<file path="src/rtl/bin_to_bcd_seq_if.sv">
// Handshake and digit bus between the binary-to-BCD converter and its users.
// The converter takes the slave side; the requester or the display takes the master side.
interface bin_to_bcd_seq_if #(
    parameter int BIN_WIDTH = 14
);
    logic                 start;
    logic                 clear;
    logic [BIN_WIDTH-1:0] bin_in;
    logic                 busy;
    logic                 done;
    logic                 valid;
    logic                 overflow;
    logic [3:0]           bcd_data_0;
    logic [3:0]           bcd_data_1;
    logic [3:0]           bcd_data_2;
    logic [3:0]           bcd_data_3;

    modport master (
        output start, clear, bin_in,
        input  busy, done, valid, overflow,
        input  bcd_data_0, bcd_data_1, bcd_data_2, bcd_data_3
    );

    modport slave (
        input  start, clear, bin_in,
        output busy, done, valid, overflow,
        output bcd_data_0, bcd_data_1, bcd_data_2, bcd_data_3
    );
endinterface

</file>
<file path="src/rtl/bin_to_bcd_seq.sv">
// Iterative double-dabble converter: one shift-add-3 step per clock, then a final
// clock that loads the display digits with overflow "E" and optional leading-zero blanking.
module bin_to_bcd_seq #(
    parameter int          BIN_WIDTH = 14,
    parameter int unsigned MAX_VALUE = 9999,
    parameter bit          BLANK_LZ  = 1'b1
) (
    input  logic          clk,
    input  logic          rst,
    bin_to_bcd_seq_if.slave bus
);
    typedef enum logic [1:0] {IDLE, SHIFT, FINAL} state_t;

    localparam logic [3:0]  CODE_E     = 4'd10;
    localparam logic [3:0]  CODE_BLANK = 4'd15;
    localparam logic [15:0] ALL_BLANK  = {4{CODE_BLANK}};

    state_t               state_q, state_d;
    logic [BIN_WIDTH-1:0] shift_q, shift_d;
    logic [15:0]          bcd_q, bcd_d;
    logic [4:0]           cnt_q, cnt_d;
    logic                 ovf_pending_q, ovf_pending_d;
    logic [15:0]          digits_q, digits_d;
    logic                 valid_q, valid_d;
    logic                 done_q, done_d;
    logic                 overflow_q, overflow_d;
    logic [BIN_WIDTH+15:0] cat;

    function automatic logic [15:0] add3(input logic [15:0] b);
        logic [15:0] r;
        r = b;
        for (int i = 0; i < 4; i++) begin
            if (b[4*i +: 4] >= 4'd5) r[4*i +: 4] = b[4*i +: 4] + 4'd3;
        end
        return r;
    endfunction

    // Zero nibbles above the first nonzero one become blank; the ones digit always shows.
    function automatic logic [15:0] blank_lz(input logic [15:0] b);
        logic [15:0] r;
        logic        lead;
        r    = b;
        lead = 1'b1;
        for (int i = 3; i >= 1; i--) begin
            if (lead && (b[4*i +: 4] == 4'd0)) r[4*i +: 4] = CODE_BLANK;
            else                                lead = 1'b0;
        end
        return r;
    endfunction

    always_comb begin
        state_d       = state_q;
        shift_d       = shift_q;
        bcd_d         = bcd_q;
        cnt_d         = cnt_q;
        ovf_pending_d = ovf_pending_q;
        digits_d      = digits_q;
        valid_d       = valid_q;
        overflow_d    = overflow_q;
        done_d        = 1'b0;
        cat           = '0;

        case (state_q)
            IDLE: begin
                if (bus.start && !bus.clear) begin
                    shift_d       = bus.bin_in;
                    bcd_d         = '0;
                    ovf_pending_d = (32'(bus.bin_in) > MAX_VALUE);
                    cnt_d         = 5'(BIN_WIDTH);
                    state_d       = SHIFT;
                end
            end
            SHIFT: begin
                cat     = {add3(bcd_q), shift_q} << 1;
                bcd_d   = cat[BIN_WIDTH+15:BIN_WIDTH];
                shift_d = cat[BIN_WIDTH-1:0];
                cnt_d   = cnt_q - 5'd1;
                if (cnt_q == 5'd1) state_d = FINAL;
            end
            FINAL: begin
                done_d  = 1'b1;
                valid_d = 1'b1;
                state_d = IDLE;
                if (ovf_pending_q) begin
                    digits_d   = {CODE_E, CODE_BLANK, CODE_BLANK, CODE_BLANK};
                    overflow_d = 1'b1;
                end else begin
                    digits_d   = BLANK_LZ ? blank_lz(bcd_q) : bcd_q;
                    overflow_d = 1'b0;
                end
            end
            default: state_d = IDLE;
        endcase

        // Clear overrides any result loaded this cycle but never stops a running conversion.
        if (bus.clear) begin
            valid_d    = 1'b0;
            overflow_d = 1'b0;
            digits_d   = ALL_BLANK;
        end
    end

    always_ff @(posedge clk or posedge rst) begin
        if (rst) begin
            state_q       <= IDLE;
            shift_q       <= '0;
            bcd_q         <= '0;
            cnt_q         <= '0;
            ovf_pending_q <= 1'b0;
            digits_q      <= ALL_BLANK;
            valid_q       <= 1'b0;
            done_q        <= 1'b0;
            overflow_q    <= 1'b0;
        end else begin
            state_q       <= state_d;
            shift_q       <= shift_d;
            bcd_q         <= bcd_d;
            cnt_q         <= cnt_d;
            ovf_pending_q <= ovf_pending_d;
            digits_q      <= digits_d;
            valid_q       <= valid_d;
            done_q        <= done_d;
            overflow_q    <= overflow_d;
        end
    end

    assign bus.busy       = (state_q != IDLE);
    assign bus.done       = done_q;
    assign bus.valid      = valid_q;
    assign bus.overflow   = overflow_q;
    assign bus.bcd_data_0 = digits_q[3:0];
    assign bus.bcd_data_1 = digits_q[7:4];
    assign bus.bcd_data_2 = digits_q[11:8];
    assign bus.bcd_data_3 = digits_q[15:12];
endmodule

</file>
<file path="src/flat_wrapper.sv">
// flat-port wrapper written by rule: the top's interface ports become plain ports
module bin_to_bcd_seq_flat 
#(
    parameter int          BIN_WIDTH = 14,
    parameter int unsigned MAX_VALUE = 9999,
    parameter bit          BLANK_LZ  = 1'b1
)
  (clk, rst, bus_start, bus_clear, bus_bin_in, bus_busy, bus_done, bus_valid, bus_overflow, bus_bcd_data_0, bus_bcd_data_1, bus_bcd_data_2, bus_bcd_data_3);
  bin_to_bcd_seq_if #(.BIN_WIDTH(BIN_WIDTH)) bus_i ();
  input  logic clk;
  input  logic rst;
  input wire logic [$bits(bus_i.start)-1:0] bus_start;
  input wire logic [$bits(bus_i.clear)-1:0] bus_clear;
  input wire logic [$bits(bus_i.bin_in)-1:0] bus_bin_in;
  output wire logic [$bits(bus_i.busy)-1:0] bus_busy;
  output wire logic [$bits(bus_i.done)-1:0] bus_done;
  output wire logic [$bits(bus_i.valid)-1:0] bus_valid;
  output wire logic [$bits(bus_i.overflow)-1:0] bus_overflow;
  output wire logic [$bits(bus_i.bcd_data_0)-1:0] bus_bcd_data_0;
  output wire logic [$bits(bus_i.bcd_data_1)-1:0] bus_bcd_data_1;
  output wire logic [$bits(bus_i.bcd_data_2)-1:0] bus_bcd_data_2;
  output wire logic [$bits(bus_i.bcd_data_3)-1:0] bus_bcd_data_3;
  assign bus_i.start = bus_start;
  assign bus_i.clear = bus_clear;
  assign bus_i.bin_in = bus_bin_in;
  assign bus_busy = bus_i.busy;
  assign bus_done = bus_i.done;
  assign bus_valid = bus_i.valid;
  assign bus_overflow = bus_i.overflow;
  assign bus_bcd_data_0 = bus_i.bcd_data_0;
  assign bus_bcd_data_1 = bus_i.bcd_data_1;
  assign bus_bcd_data_2 = bus_i.bcd_data_2;
  assign bus_bcd_data_3 = bus_i.bcd_data_3;
  bin_to_bcd_seq #(.BIN_WIDTH(BIN_WIDTH), .MAX_VALUE(MAX_VALUE), .BLANK_LZ(BLANK_LZ)) u_core (.clk(clk), .rst(rst), .bus(bus_i));
endmodule
</file>
<file path="config.mk">
export PLATFORM = asap7
export DESIGN_NAME = bin_to_bcd_seq_flat
export DESIGN_NICKNAME = d
export VERILOG_FILES = /design/src/rtl/bin_to_bcd_seq_if.sv /design/src/rtl/bin_to_bcd_seq.sv /design/src/flat_wrapper.sv
export SDC_FILE = /design/constraint.sdc
export NUM_CORES = 1
export LEC_CHECK = 0
export ABC_AREA = 1
export BUFFER_PORTS_ARGS = -buffer_cell BUFx2_ASAP7_75t_R
export CORE_MARGIN = 1
export CORE_UTILIZATION = 55
export CORNER = BC
export CTS_CLUSTER_DIAMETER = 8
export CTS_CLUSTER_SIZE = 40
export DETAILED_ROUTE_END_ITERATION = 8
export GPL_TIMING_DRIVEN = 0
export PLACE_DENSITY = 0.77
export SYNTH_ARGS = -nofsm -noshare
export SYNTH_HDL_FRONTEND = slang
export SYNTH_SLANG_ARGS = --single-unit
</file>
<file path="constraint.sdc">
# times in ps, capacitances in fF
create_clock -name clk -period 290 [get_ports clk]
set_input_delay 58 -clock clk [delete_from_list [all_inputs] [get_ports clk]]
set_output_delay 58 -clock clk [all_outputs]
set_load 2 [all_outputs]
</file>
* After elaboration in Yosys (flattened, before gate mapping)
Index checks and enable logic that the tools add are counted.
** Operators by class
- $add $sub $neg :: 5
- Order comparisons :: 5
- Equality and inequality tests :: 5
- Mux-type cells :: 31
- Reductions and logical operators :: 14
** Operators by type and width (count)
- 16-bit 2-to-1 mux :: 4
- 16-bit case mux with 2 select lines :: 1
- 14-bit case mux with 2 select lines :: 1
- 4-bit 2-to-1 mux :: 6
- 4-bit by 3-bit greater-or-equal comparator with 1-bit output (second input constant) :: 4
- 14-bit > comparator (second input constant) :: 1
- 14-bit 2-to-1 mux :: 1
- 4-bit by 2-bit adder with 4-bit output (second input constant) :: 3
- 4-bit logical NOT :: 3
- 1-bit 2-to-1 mux :: 12
- 5-bit case mux with 2 select lines :: 1
- 2-bit AND reduction :: 3
- 2-bit nonzero test :: 3
- 5-bit by 1-bit == test with 1-bit output (second input constant) :: 1
- 5-bit 2-to-1 mux :: 1
- 5-bit by 1-bit subtractor with 5-bit output (second input constant) :: 1
- 2-bit 2-to-1 mux :: 2
- 2-bit by 1-bit != test with 1-bit output (second input constant) :: 2
- 2-bit case mux with 2 select lines :: 1
- 3-bit by 2-bit adder with 3-bit output (second input constant) :: 1
- 1-bit logical AND :: 3
- 3-bit 2-to-1 mux :: 1
- 2-bit by 1-bit == test with 1-bit output (second input constant) :: 1
- 2-bit == test (second input constant) :: 1
- other kinds (2) :: 2
** Word-level totals
- Flip-flop bits (word level) :: 57
- Input bits :: 18
- Output and inout bits :: 20
- Logic and storage cells :: 69

* Logic depth before layout (Yosys ltp)
Gate-level depths: netlist (run 1).
- Depth in word-level cells :: 13
- Gate-level depth with buffers :: 8

* Worst setup path before layout (run 1)
OpenSTA, ideal clock, no wires.
- Path type :: input -> register
- From :: input bus_clear
- To :: register u_core.shift_q[1]
- Data arrival time :: 147.6 ps
- Required time :: 275.0 ps
- Path slack :: 127.4 ps
- Stages :: 8
- Path buffers :: 3
- Cells stage by stage :: BUFx6f -> INVx3 -> NAND2x1 -> AOI21x1 -> BUFx6f -> BUFx12f -> NOR2x1 -> AOI21x1
** Between the ends
- Cells in the longest elaborated chain, start to end :: 4
** RTL lines
- start, declared :: RTL line flat_wrapper.sv:13 : input wire logic [$bits(bus_i.clear)-1:0] bus_clear;
- 1-bit logical NOT :: RTL line bin_to_bcd_seq.sv:65 : if (bus.start && !bus.clear) begin
- 1-bit logical AND :: RTL line bin_to_bcd_seq.sv:65
- 2-bit by 1-bit != test with 1-bit output (no line)
- 2-bit AND reduction (no line)
- end signal, assigned :: RTL line bin_to_bcd_seq.sv:116 : shift_q <= shift_d;
- end, declared :: RTL line bin_to_bcd_seq.sv:19 : logic [BIN_WIDTH-1:0] shift_q, shift_d;
No other way between the ends.
A chain may end at the register's enable or synchronous reset.

* Worst setup path in the final report (run 1)
- From :: register u_core.state_q[0]
- To :: output bus_busy
** Between the ends
- Cells in the longest elaborated chain, start to end :: 1
** RTL lines
- start, declared :: RTL line bin_to_bcd_seq.sv:18 : state_t state_q, state_d;
- start signal, assigned :: RTL line bin_to_bcd_seq.sv:115 : state_q <= state_d;
- 2-bit nonzero test :: RTL line bin_to_bcd_seq.sv:127 : assign bus.busy = (state_q != IDLE);
- end, declared :: RTL line flat_wrapper.sv:15 : output wire logic [$bits(bus_i.busy)-1:0] bus_busy;
No other way between the ends.

==> flow_metrics.tcl, run 1 <==
set metrics [dict create \
    status "completed" \
    portBuffers 36 \
    hold_viol 0 \
    synth.distinct_cells 28 \
    crit_slowest_cell "DFFASRHQNx1" \
    cts_setup_buffers 0 \
    crit_buf_inv 1 \
    path_cells "NAND2x1 > BUFx2" \
    ys_ff_latch 57 \
    cts_buffer_depth 2 \
    final_cells 537 \
    synth_cells 360 \
    finalCritPeriodShare_pct 72.0 \
    routed.top_layer "M5" \
    rsz0062_at_grt "false" \
    fmax_mhz 4790 \
    crit_required_ps 232 \
    antenna_left 0 \
    syn_avg_cell_area_sq_um 0.137 \
    switching_power_uw 750 \
    grt_pass1_vias 3198 \
    row_count 34 \
    cp-end-kind "primary output" \
    tritoncts "done" \
    grtUsageTotal_pct 8.18 \
    drv_slew 0 \
    r2r_end "u_core.bcd_q[13]$_DFFE_PP0P_" \
    m2Wirelength_um 318 \
    cts_buffers 9 \
    clock_power_share_pct 15.2 \
    hpwlAfterDp_um 622 \
    insertion_delay_ps 44 \
    drv_cap 0 \
    num_vias 3291 \
    power_density_nw_per_um2 28800 \
    ys_seq_area_share_pct 43.7 \
    dp_cells 521 \
    ys.warnings.count 1 \
    crit_family "flip-flops" \
    seqPwrFrac_pct 32.4 \
    fin_skew_ps 3.67 \
    path_max_fanout 5 \
    postPlaceCellArea_sq_um 56.8 \
    layout-drive-gt1-share_pct 20.9 \
    finalSetupViolCount 0 \
    cp-startpoint "u_core.state_q[0]$_DFFE_PP0P_" \
    area_delta_synth_final_pct 18.7 \
    relSlewSlack_pct 69.3 \
    hold_class "primary input to flop" \
    clock-sinks 57 \
    place_ws_ps 117 \
    sw_frac_of_total_pct 44.4 \
    post_cts_resized 0 \
    combPwrFrac_pct 52.5 \
    finalInstanceArea_sq_um 58.7 \
    dieArea_sq_um 132 \
    design_power_total_uw 1690 \
    start_kind "flop" \
    clk_pin_slew_worst_paths_ps 21 \
    fp.dieW_um 11.5 \
    crit_cells 2 \
    ctsRootBufferMaster "BUFx2" \
    wl_m3_um 425 \
    diodes 0 \
    critPathKind "flop to primary output" \
    grt_overflow 0 \
    setup_tns_ps 0 \
    synth_area_sq_um 49.5 \
    min_period_ps 209 \
    totalWireLength_um 837 \
    crit_end "bus_busy" \
    io_pins 38 \
    grt_max_degree 36 \
    initial_core_util_pct 57.0 \
    place_congestion 0.550 \
    grt_first_pass_wirelength_mm 1.41 \
    drtIter0Drc 80 \
    rr_startpoint "u_core.state_q[0]$_DFFE_PP0P_" \
    fill_cells 494 \
    die_h_um 11.5 \
    reg2reg_depth 5 \
    cpPeakStageDelay_ps 62 \
    viasPerCell 6.13 \
    dr.pass1.iters 4 \
    h-tree-depth 3 \
    final-seq-area_sq_um 21.6 \
    nNetsFinal 482 \
    coreArea_sq_um 86.8 \
    reg2reg_slack_ps 112 \
    ir_drop_uv 7290 \
    multi_input_area_sq_um 23.1 \
    leakagePower_uw 0.0284 \
    routedWlPerCell_um 1.56 \
    fin_ws_ps 81.1 \
    crit_arrival_ps 151 \
    drcViolationCount 0 \
    intPower_uw 941 \
    cts_hold_buf 0 \
    worstMarginPinSlew_ps 98.3 \
    routed-wl-m4_um 61 \
]
[Yosys cell counts]
| library cell | n | share of area, % |
|---|---|---|
| BUFx4f | 2 | 0.47 |
| BUFx6f | 5 | 1.5 |
| NOR3x1 | 2 | 0.65 |
| INVx3 | 3 | 0.44 |
| NAND2x2 | 1 | 0.29 |
| NOR2x2 | 1 | 0.29 |
| XOR2x2 | 1 | 0.32 |
| BUFx3 | 4 | 0.71 |
| NOR2x1 | 56 | 9.9 |
| OR2x2 | 2 | 0.35 |
| AND2x2 | 12 | 2.1 |
| BUFx2 | 3 | 0.44 |
| INVx2 | 1 | 0.12 |
| BUFx12f | 1 | 0.53 |
| OAI21x1 | 30 | 7.1 |
| OA22x2 | 4 | 1.2 |
| AND3x1 | 8 | 1.4 |
| NAND2x1 | 30 | 5.3 |
| INVx1 | 60 | 5.3 |
| DFFASRHQNx1 | 57 | 44 |
| OAI22x1 | 8 | 2.4 |
| OA211x2 | 2 | 0.47 |
| TIEHIx1 | 1 | 0.088 |
| XNOR2x2 | 1 | 0.32 |
| AOI21x1 | 48 | 11 |
| OA21x2 | 1 | 0.21 |
| AO21x1 | 14 | 2.5 |
| NAND3x1 | 2 | 0.65 |
[cells by family after synthesis]
family / count (synthesis) / synth area share [%]
AND/OR/NAND/NOR: 114 / 21.0
AO/OA/AOI/OAI: 107 / 25.1
buffers and inverters: 79 / 9.49
flip-flops: 57 / 43.7
XOR/XNOR: 2 / 0.649
other: 1 / 0.0884
[layer usage]
metal	GRT usage [%]	up-vias
M2	18.4	1805
M4	2.13	34
M5	3.05	0
M6	0	0
M3	16.5	165
M1	-	1287
M7	0	-
[power by group through the flow]
stage | sequential, uW | clock, uW | combinational [uW]
3_5_place_dp | 557 | 0 | 887
3_3_place_gp | 557 | 0 | 874
2_1_floorplan | 548 | 0 | 794
4_1_cts | 549 | 258 | 891
5_1_grt | 555 | 268 | 931
6_report | 548 | 257 | 887
[cell usage in the layout (no fill, tap or decap), types with 2 or more instances in the layout]
cell type	Yosys	routed
AND2x2	12	12
AND3x1	8	8
AO21x1	14	14
AOI21x1	48	48
BUFx12	0	3
BUFx2	3	50
BUFx3	4	4
BUFx4f	2	2
BUFx6f	5	5
BUFx8	0	2
DFFASRHQNx1	57	57
INVx1	60	59
INVx2	1	2
INVx3	3	3
NAND2x1	30	30
NAND3x1	2	2
NOR2x1	56	56
NOR3x1	2	2
OA211x2	2	2
OA22x2	4	4
OAI21x1	30	30
OAI22x1	8	8
OR2x2	2	2
TIEHIx1	1	57
[metrics by stage]
stage               hold WS [ps]  utilization [%]
finish                      23.2             67.7
global route                21.4             67.7
CTS                         22.6             67.7
detailed placement          39.1             65.5
global placement            38.8             65.1
floorplan                   37.7                -
[worst min path at each step]
stage / from / slack (ps) / depth (start not counted) / end
floorplan: u_core.shift_q[0]$_DFFE_PP0P_ / 38 / 1 / u_core.shift_q[0]$_DFFE_PP0P_
global placement: u_core.shift_q[0]$_DFFE_PP0P_ / 39 / 1 / u_core.shift_q[0]$_DFFE_PP0P_
detailed placement: u_core.bcd_q[3]$_DFFE_PP0P_ / 39 / 1 / u_core.bcd_q[3]$_DFFE_PP0P_
CTS: bus_bin_in[0] / 23 / 3 / u_core.shift_q[0]$_DFFE_PP0P_
global route: bus_bin_in[0] / 21 / 3 / u_core.shift_q[0]$_DFFE_PP0P_
finish: bus_bin_in[0] / 23 / 3 / u_core.shift_q[0]$_DFFE_PP0P_
[flip-flops by register name (all words and copies together) (netlist names)]
register              flops
u_core.bcd_q             16
u_core.digits_q          16
u_core.shift_q           14
u_core.cnt_q              5
u_core.state_q            2
u_core.bus.done           1
u_core.bus.overflow       1
u_core.bus.valid          1
u_core.ovf_pending_q      1
[worst min-delay path, cell delays in order]
cell and delay [ps]:
BUFx2 11, INVx1 6, OAI22x1 6
[layout make-up]
cell class | count | area share (%)
Multi-Input combinational cell | 223 | 39.4
Sequential cell | 57 | 36.8
Timing Repair Buffer | 37 | 5.02
Inverter | 64 | 4.97
Tie cell | 57 | 4.25
Tap cell | 68 | 3.38
Clock buffer | 16 | 3.15
Buffer | 15 | 3.06
Note: power is estimated with default switching activity, not from simulation.
==> run 2: changes to the inputs <==
ABC_AREA = 0   (was 1)
clock period = 200 ps   (was 290 ps; I/O delays follow)
==> run 2 against run 1 <==
Register-to-register slack worse by 94 ps. Clock power is 48% higher. Setup slack got worse by 63 ps. Via count rose by 5.3%. Critical path depth is 4 higher. Largest power group unchanged. Highest routed layer unchanged.
==> flow_metrics.tcl, run 2 <==
set metrics [dict create \
    status "completed" \
    finalSetupViolCount 0 \
    diodes 0 \
    initial_core_util_pct 56.2 \
    hold_viol 0 \
    path_max_fanout 10 \
    nNetsFinal 444 \
    drv_slew 0 \
    relSlewSlack_pct 26.9 \
    critPathKind "flop to flop" \
    grt_overflow 0 \
    drv_cap 0 \
    ys.warnings.count 1 \
    power_density_nw_per_um2 38100 \
    tritoncts "done" \
    finalCritPeriodShare_pct 91.0 \
    synth_top_cell_by_area "DFFASRHQNx1" \
    cts_buffer_depth 2 \
    rsz0062_at_grt "false" \
    crit_family "buffers and inverters" \
    final_util_pct 67.6 \
    crit_buf_inv 3 \
    cp-end-kind "flop" \
    area_delta_synth_final_pct 20.4 \
    routed-wl-m4_um 101 \
    ys_ff_latch 57 \
    die_h_um 11.0 \
    num_vias 3466 \
    synth_cells 320 \
    coreArea_sq_um 79.9 \
    ys_seq_area_share_pct 48.1 \
    netlist.area_leader.share_pct 48.1 \
    fmax_mhz 5490 \
    layout_top_registers "u_core.bcd_q: 16 flops, u_core.digits_q: 16 flops, u_core.shift_q: 14 flops" \
    grt_pass1_vias 3147 \
    grtUsageTotal_pct 9.01 \
    top_usage_layer "M2" \
    dr.pass1.iters 4 \
    m2Wirelength_um 315 \
    portBuffers 37 \
    grt_first_pass_wirelength_mm 1.43 \
    synth_comb_area_leader "compound AO/OA/AOI/OAI gates" \
    m2_usage_pct 21.1 \
    crit_required_ps 230 \
    insertion_delay_ps 45 \
    layout-drive-gt1-share_pct 30.0 \
    hpwlAfterDp_um 629 \
    netlist_top_cells_area "DFFASRHQNx1, AO21x1, INVx1" \
    cpPeakStageDelay_ps 48 \
    crit_arrival_ps 212 \
    fin_ws_ps 18.0 \
    synth.distinct_cells 35 \
    synthSimpleGateAreaFrac_pct 13.1 \
    drtIter0Drc 76 \
    ctsRootBufferMaster "BUFx2" \
    cp-startpoint "u_core.state_q[0]$_DFFE_PP0P_" \
    hp-start "bus_bin_in[0]" \
    h-tree-depth 3 \
    place_ws_ps 4.47 \
    clk_pin_slew_worst_paths_ps 21 \
    dieArea_sq_um 122 \
    min_period_ps 182 \
    m3_usage_pct 17.8 \
    routedWlPerCell_um 1.79 \
    synth_top_flop_cell "DFFASRHQNx1" \
    m4_usage_pct 1.91 \
    antenna_left 0 \
    ir_drop_uv 8840 \
    layout_common_cells "BUFx2, DFFASRHQNx1, TIEHIx1" \
    start_kind "flop" \
    layout.cells.most_common "BUFx2" \
    leakagePower_uw 0.0273 \
    fin_skew_ps 3.91 \
    reg2reg_slack_ps 18 \
    synth_xor_area_share_pct 1.07 \
    async_flop_share_pct 100 \
    cts_hold_buf 0 \
    path_cells "INVx2 > AO21x1 > BUFx3 > NAND2x2 > BUFx2 > OA21x2" \
    fp.dieW_um 11.0 \
    synthTopCellsByCount "DFFASRHQNx1, INVx1, AO21x1" \
    synth_compound_area_share_pct 27.6 \
    synth_adder_area_share_pct 0 \
    row_count 33 \
    rr_startpoint "u_core.state_q[0]$_DFFE_PP0P_" \
    io_pins 38 \
    hold_class "primary input to flop" \
    drcViolationCount 0 \
    totalWireLength_um 886 \
    crit_slowest_cell "DFFASRHQNx1" \
    grt_max_degree 58 \
    setup_tns_ps 0 \
    place_congestion 0.523 \
    cts_buffers 9 \
    syn_avg_cell_area_sq_um 0.140 \
    wl_m3_um 435 \
    synth_area_sq_um 44.9 \
    worstMarginPinSlew_ps 234 \
    viasPerCell 6.99 \
    clock-sinks 57 \
]
[run 2: cell count changes after synthesis, sizes merged, moves of 16 or more]
| cell | change |
|---|---|
| NOR2 | -55 |
| OA21 | +18 |
| AOI21 | -46 |
| OAI21 | -21 |
| NAND2 | -16 |
| AO21 | +33 |
[run 2: worst paths after layout]
check	end	cells past startpoint
min reg2reg	u_core.bcd_q[0]$_DFFE_PP0P_	1
min	u_core.shift_q[0]$_DFFE_PP0P_	2
max	u_core.shift_q[10]$_DFFE_PP0P_	6
max in group asynchronous	u_core.digits_q[13]$_DFFE_PP1P_	2
min in group asynchronous	u_core.shift_q[3]$_DFFE_PP0P_	2
max reg2reg	u_core.shift_q[10]$_DFFE_PP0P_	6
[run 2: final cells by class]
type | instances | area [sq um]
fill | 436 | 25.9
buffer | 24 | 1.87
tie | 57 | 2.49
clock buffer | 15 | 1.88
tap | 66 | 1.92
multi-input combinational | 179 | 18.7
inverter | 59 | 2.62
sequential | 57 | 21.6
timing repair buffer | 39 | 2.87
[run 2: worst reg2reg max path, delay by kind of cell (launching register included)]
| family | cells | stage delay (ps) |
|---|---|---|
| simple gates | 1 | 19 |
| buf+inv | 3 | 61 |
| compound gates | 2 | 41 |
| flops | 1 | 48 |
[run 2: where the power goes]
part | switching (uW) | internal (uW) | total (uW)
Sequential | 104 | 577 | 680
Combinational | 504 | 496 | 1000
Clock | 154 | 227 | 381
[run 2: metrics by stage]
stage | total power, uW | instances | hold WS, ps | area [sq um]
after floorplan | 1560 | 376 | 37.3 | 47.3
after global placement | 1660 | 479 | 38.1 | 52.0
after detailed placement | 1670 | 479 | 38.5 | 52.0
after CTS | 2040 | 494 | 6.65 | 53.8
after global routing | 2120 | 496 | 4.97 | 54.0
final | 2060 | 496 | 7.11 | 54.0
[run 2: repair_timing]
| item | in CTS | in global routing |
|---|---|---|
| endpoints found under the setup margin | 0 | 5 |
| setup buffers | 0 | 2 |
| hold endpoints to repair | 0 | 0 |
| resized for setup | 0 | 0 |
[run 2: kinds of logic after synthesis]
group,Yosys count
AOI/OAI and AO/OA,115
buffers and inverters,83
and+or+nand+nor,61
DFF,57
xor gates and xnor gates,3
other,1
[run 2: layer usage]
layer,part of all wire (%),vias up
M7,0,-
M6,0,0
M5,3.8,0
M4,11,34
M3,49,250
M2,36,1911
M1,-,1271
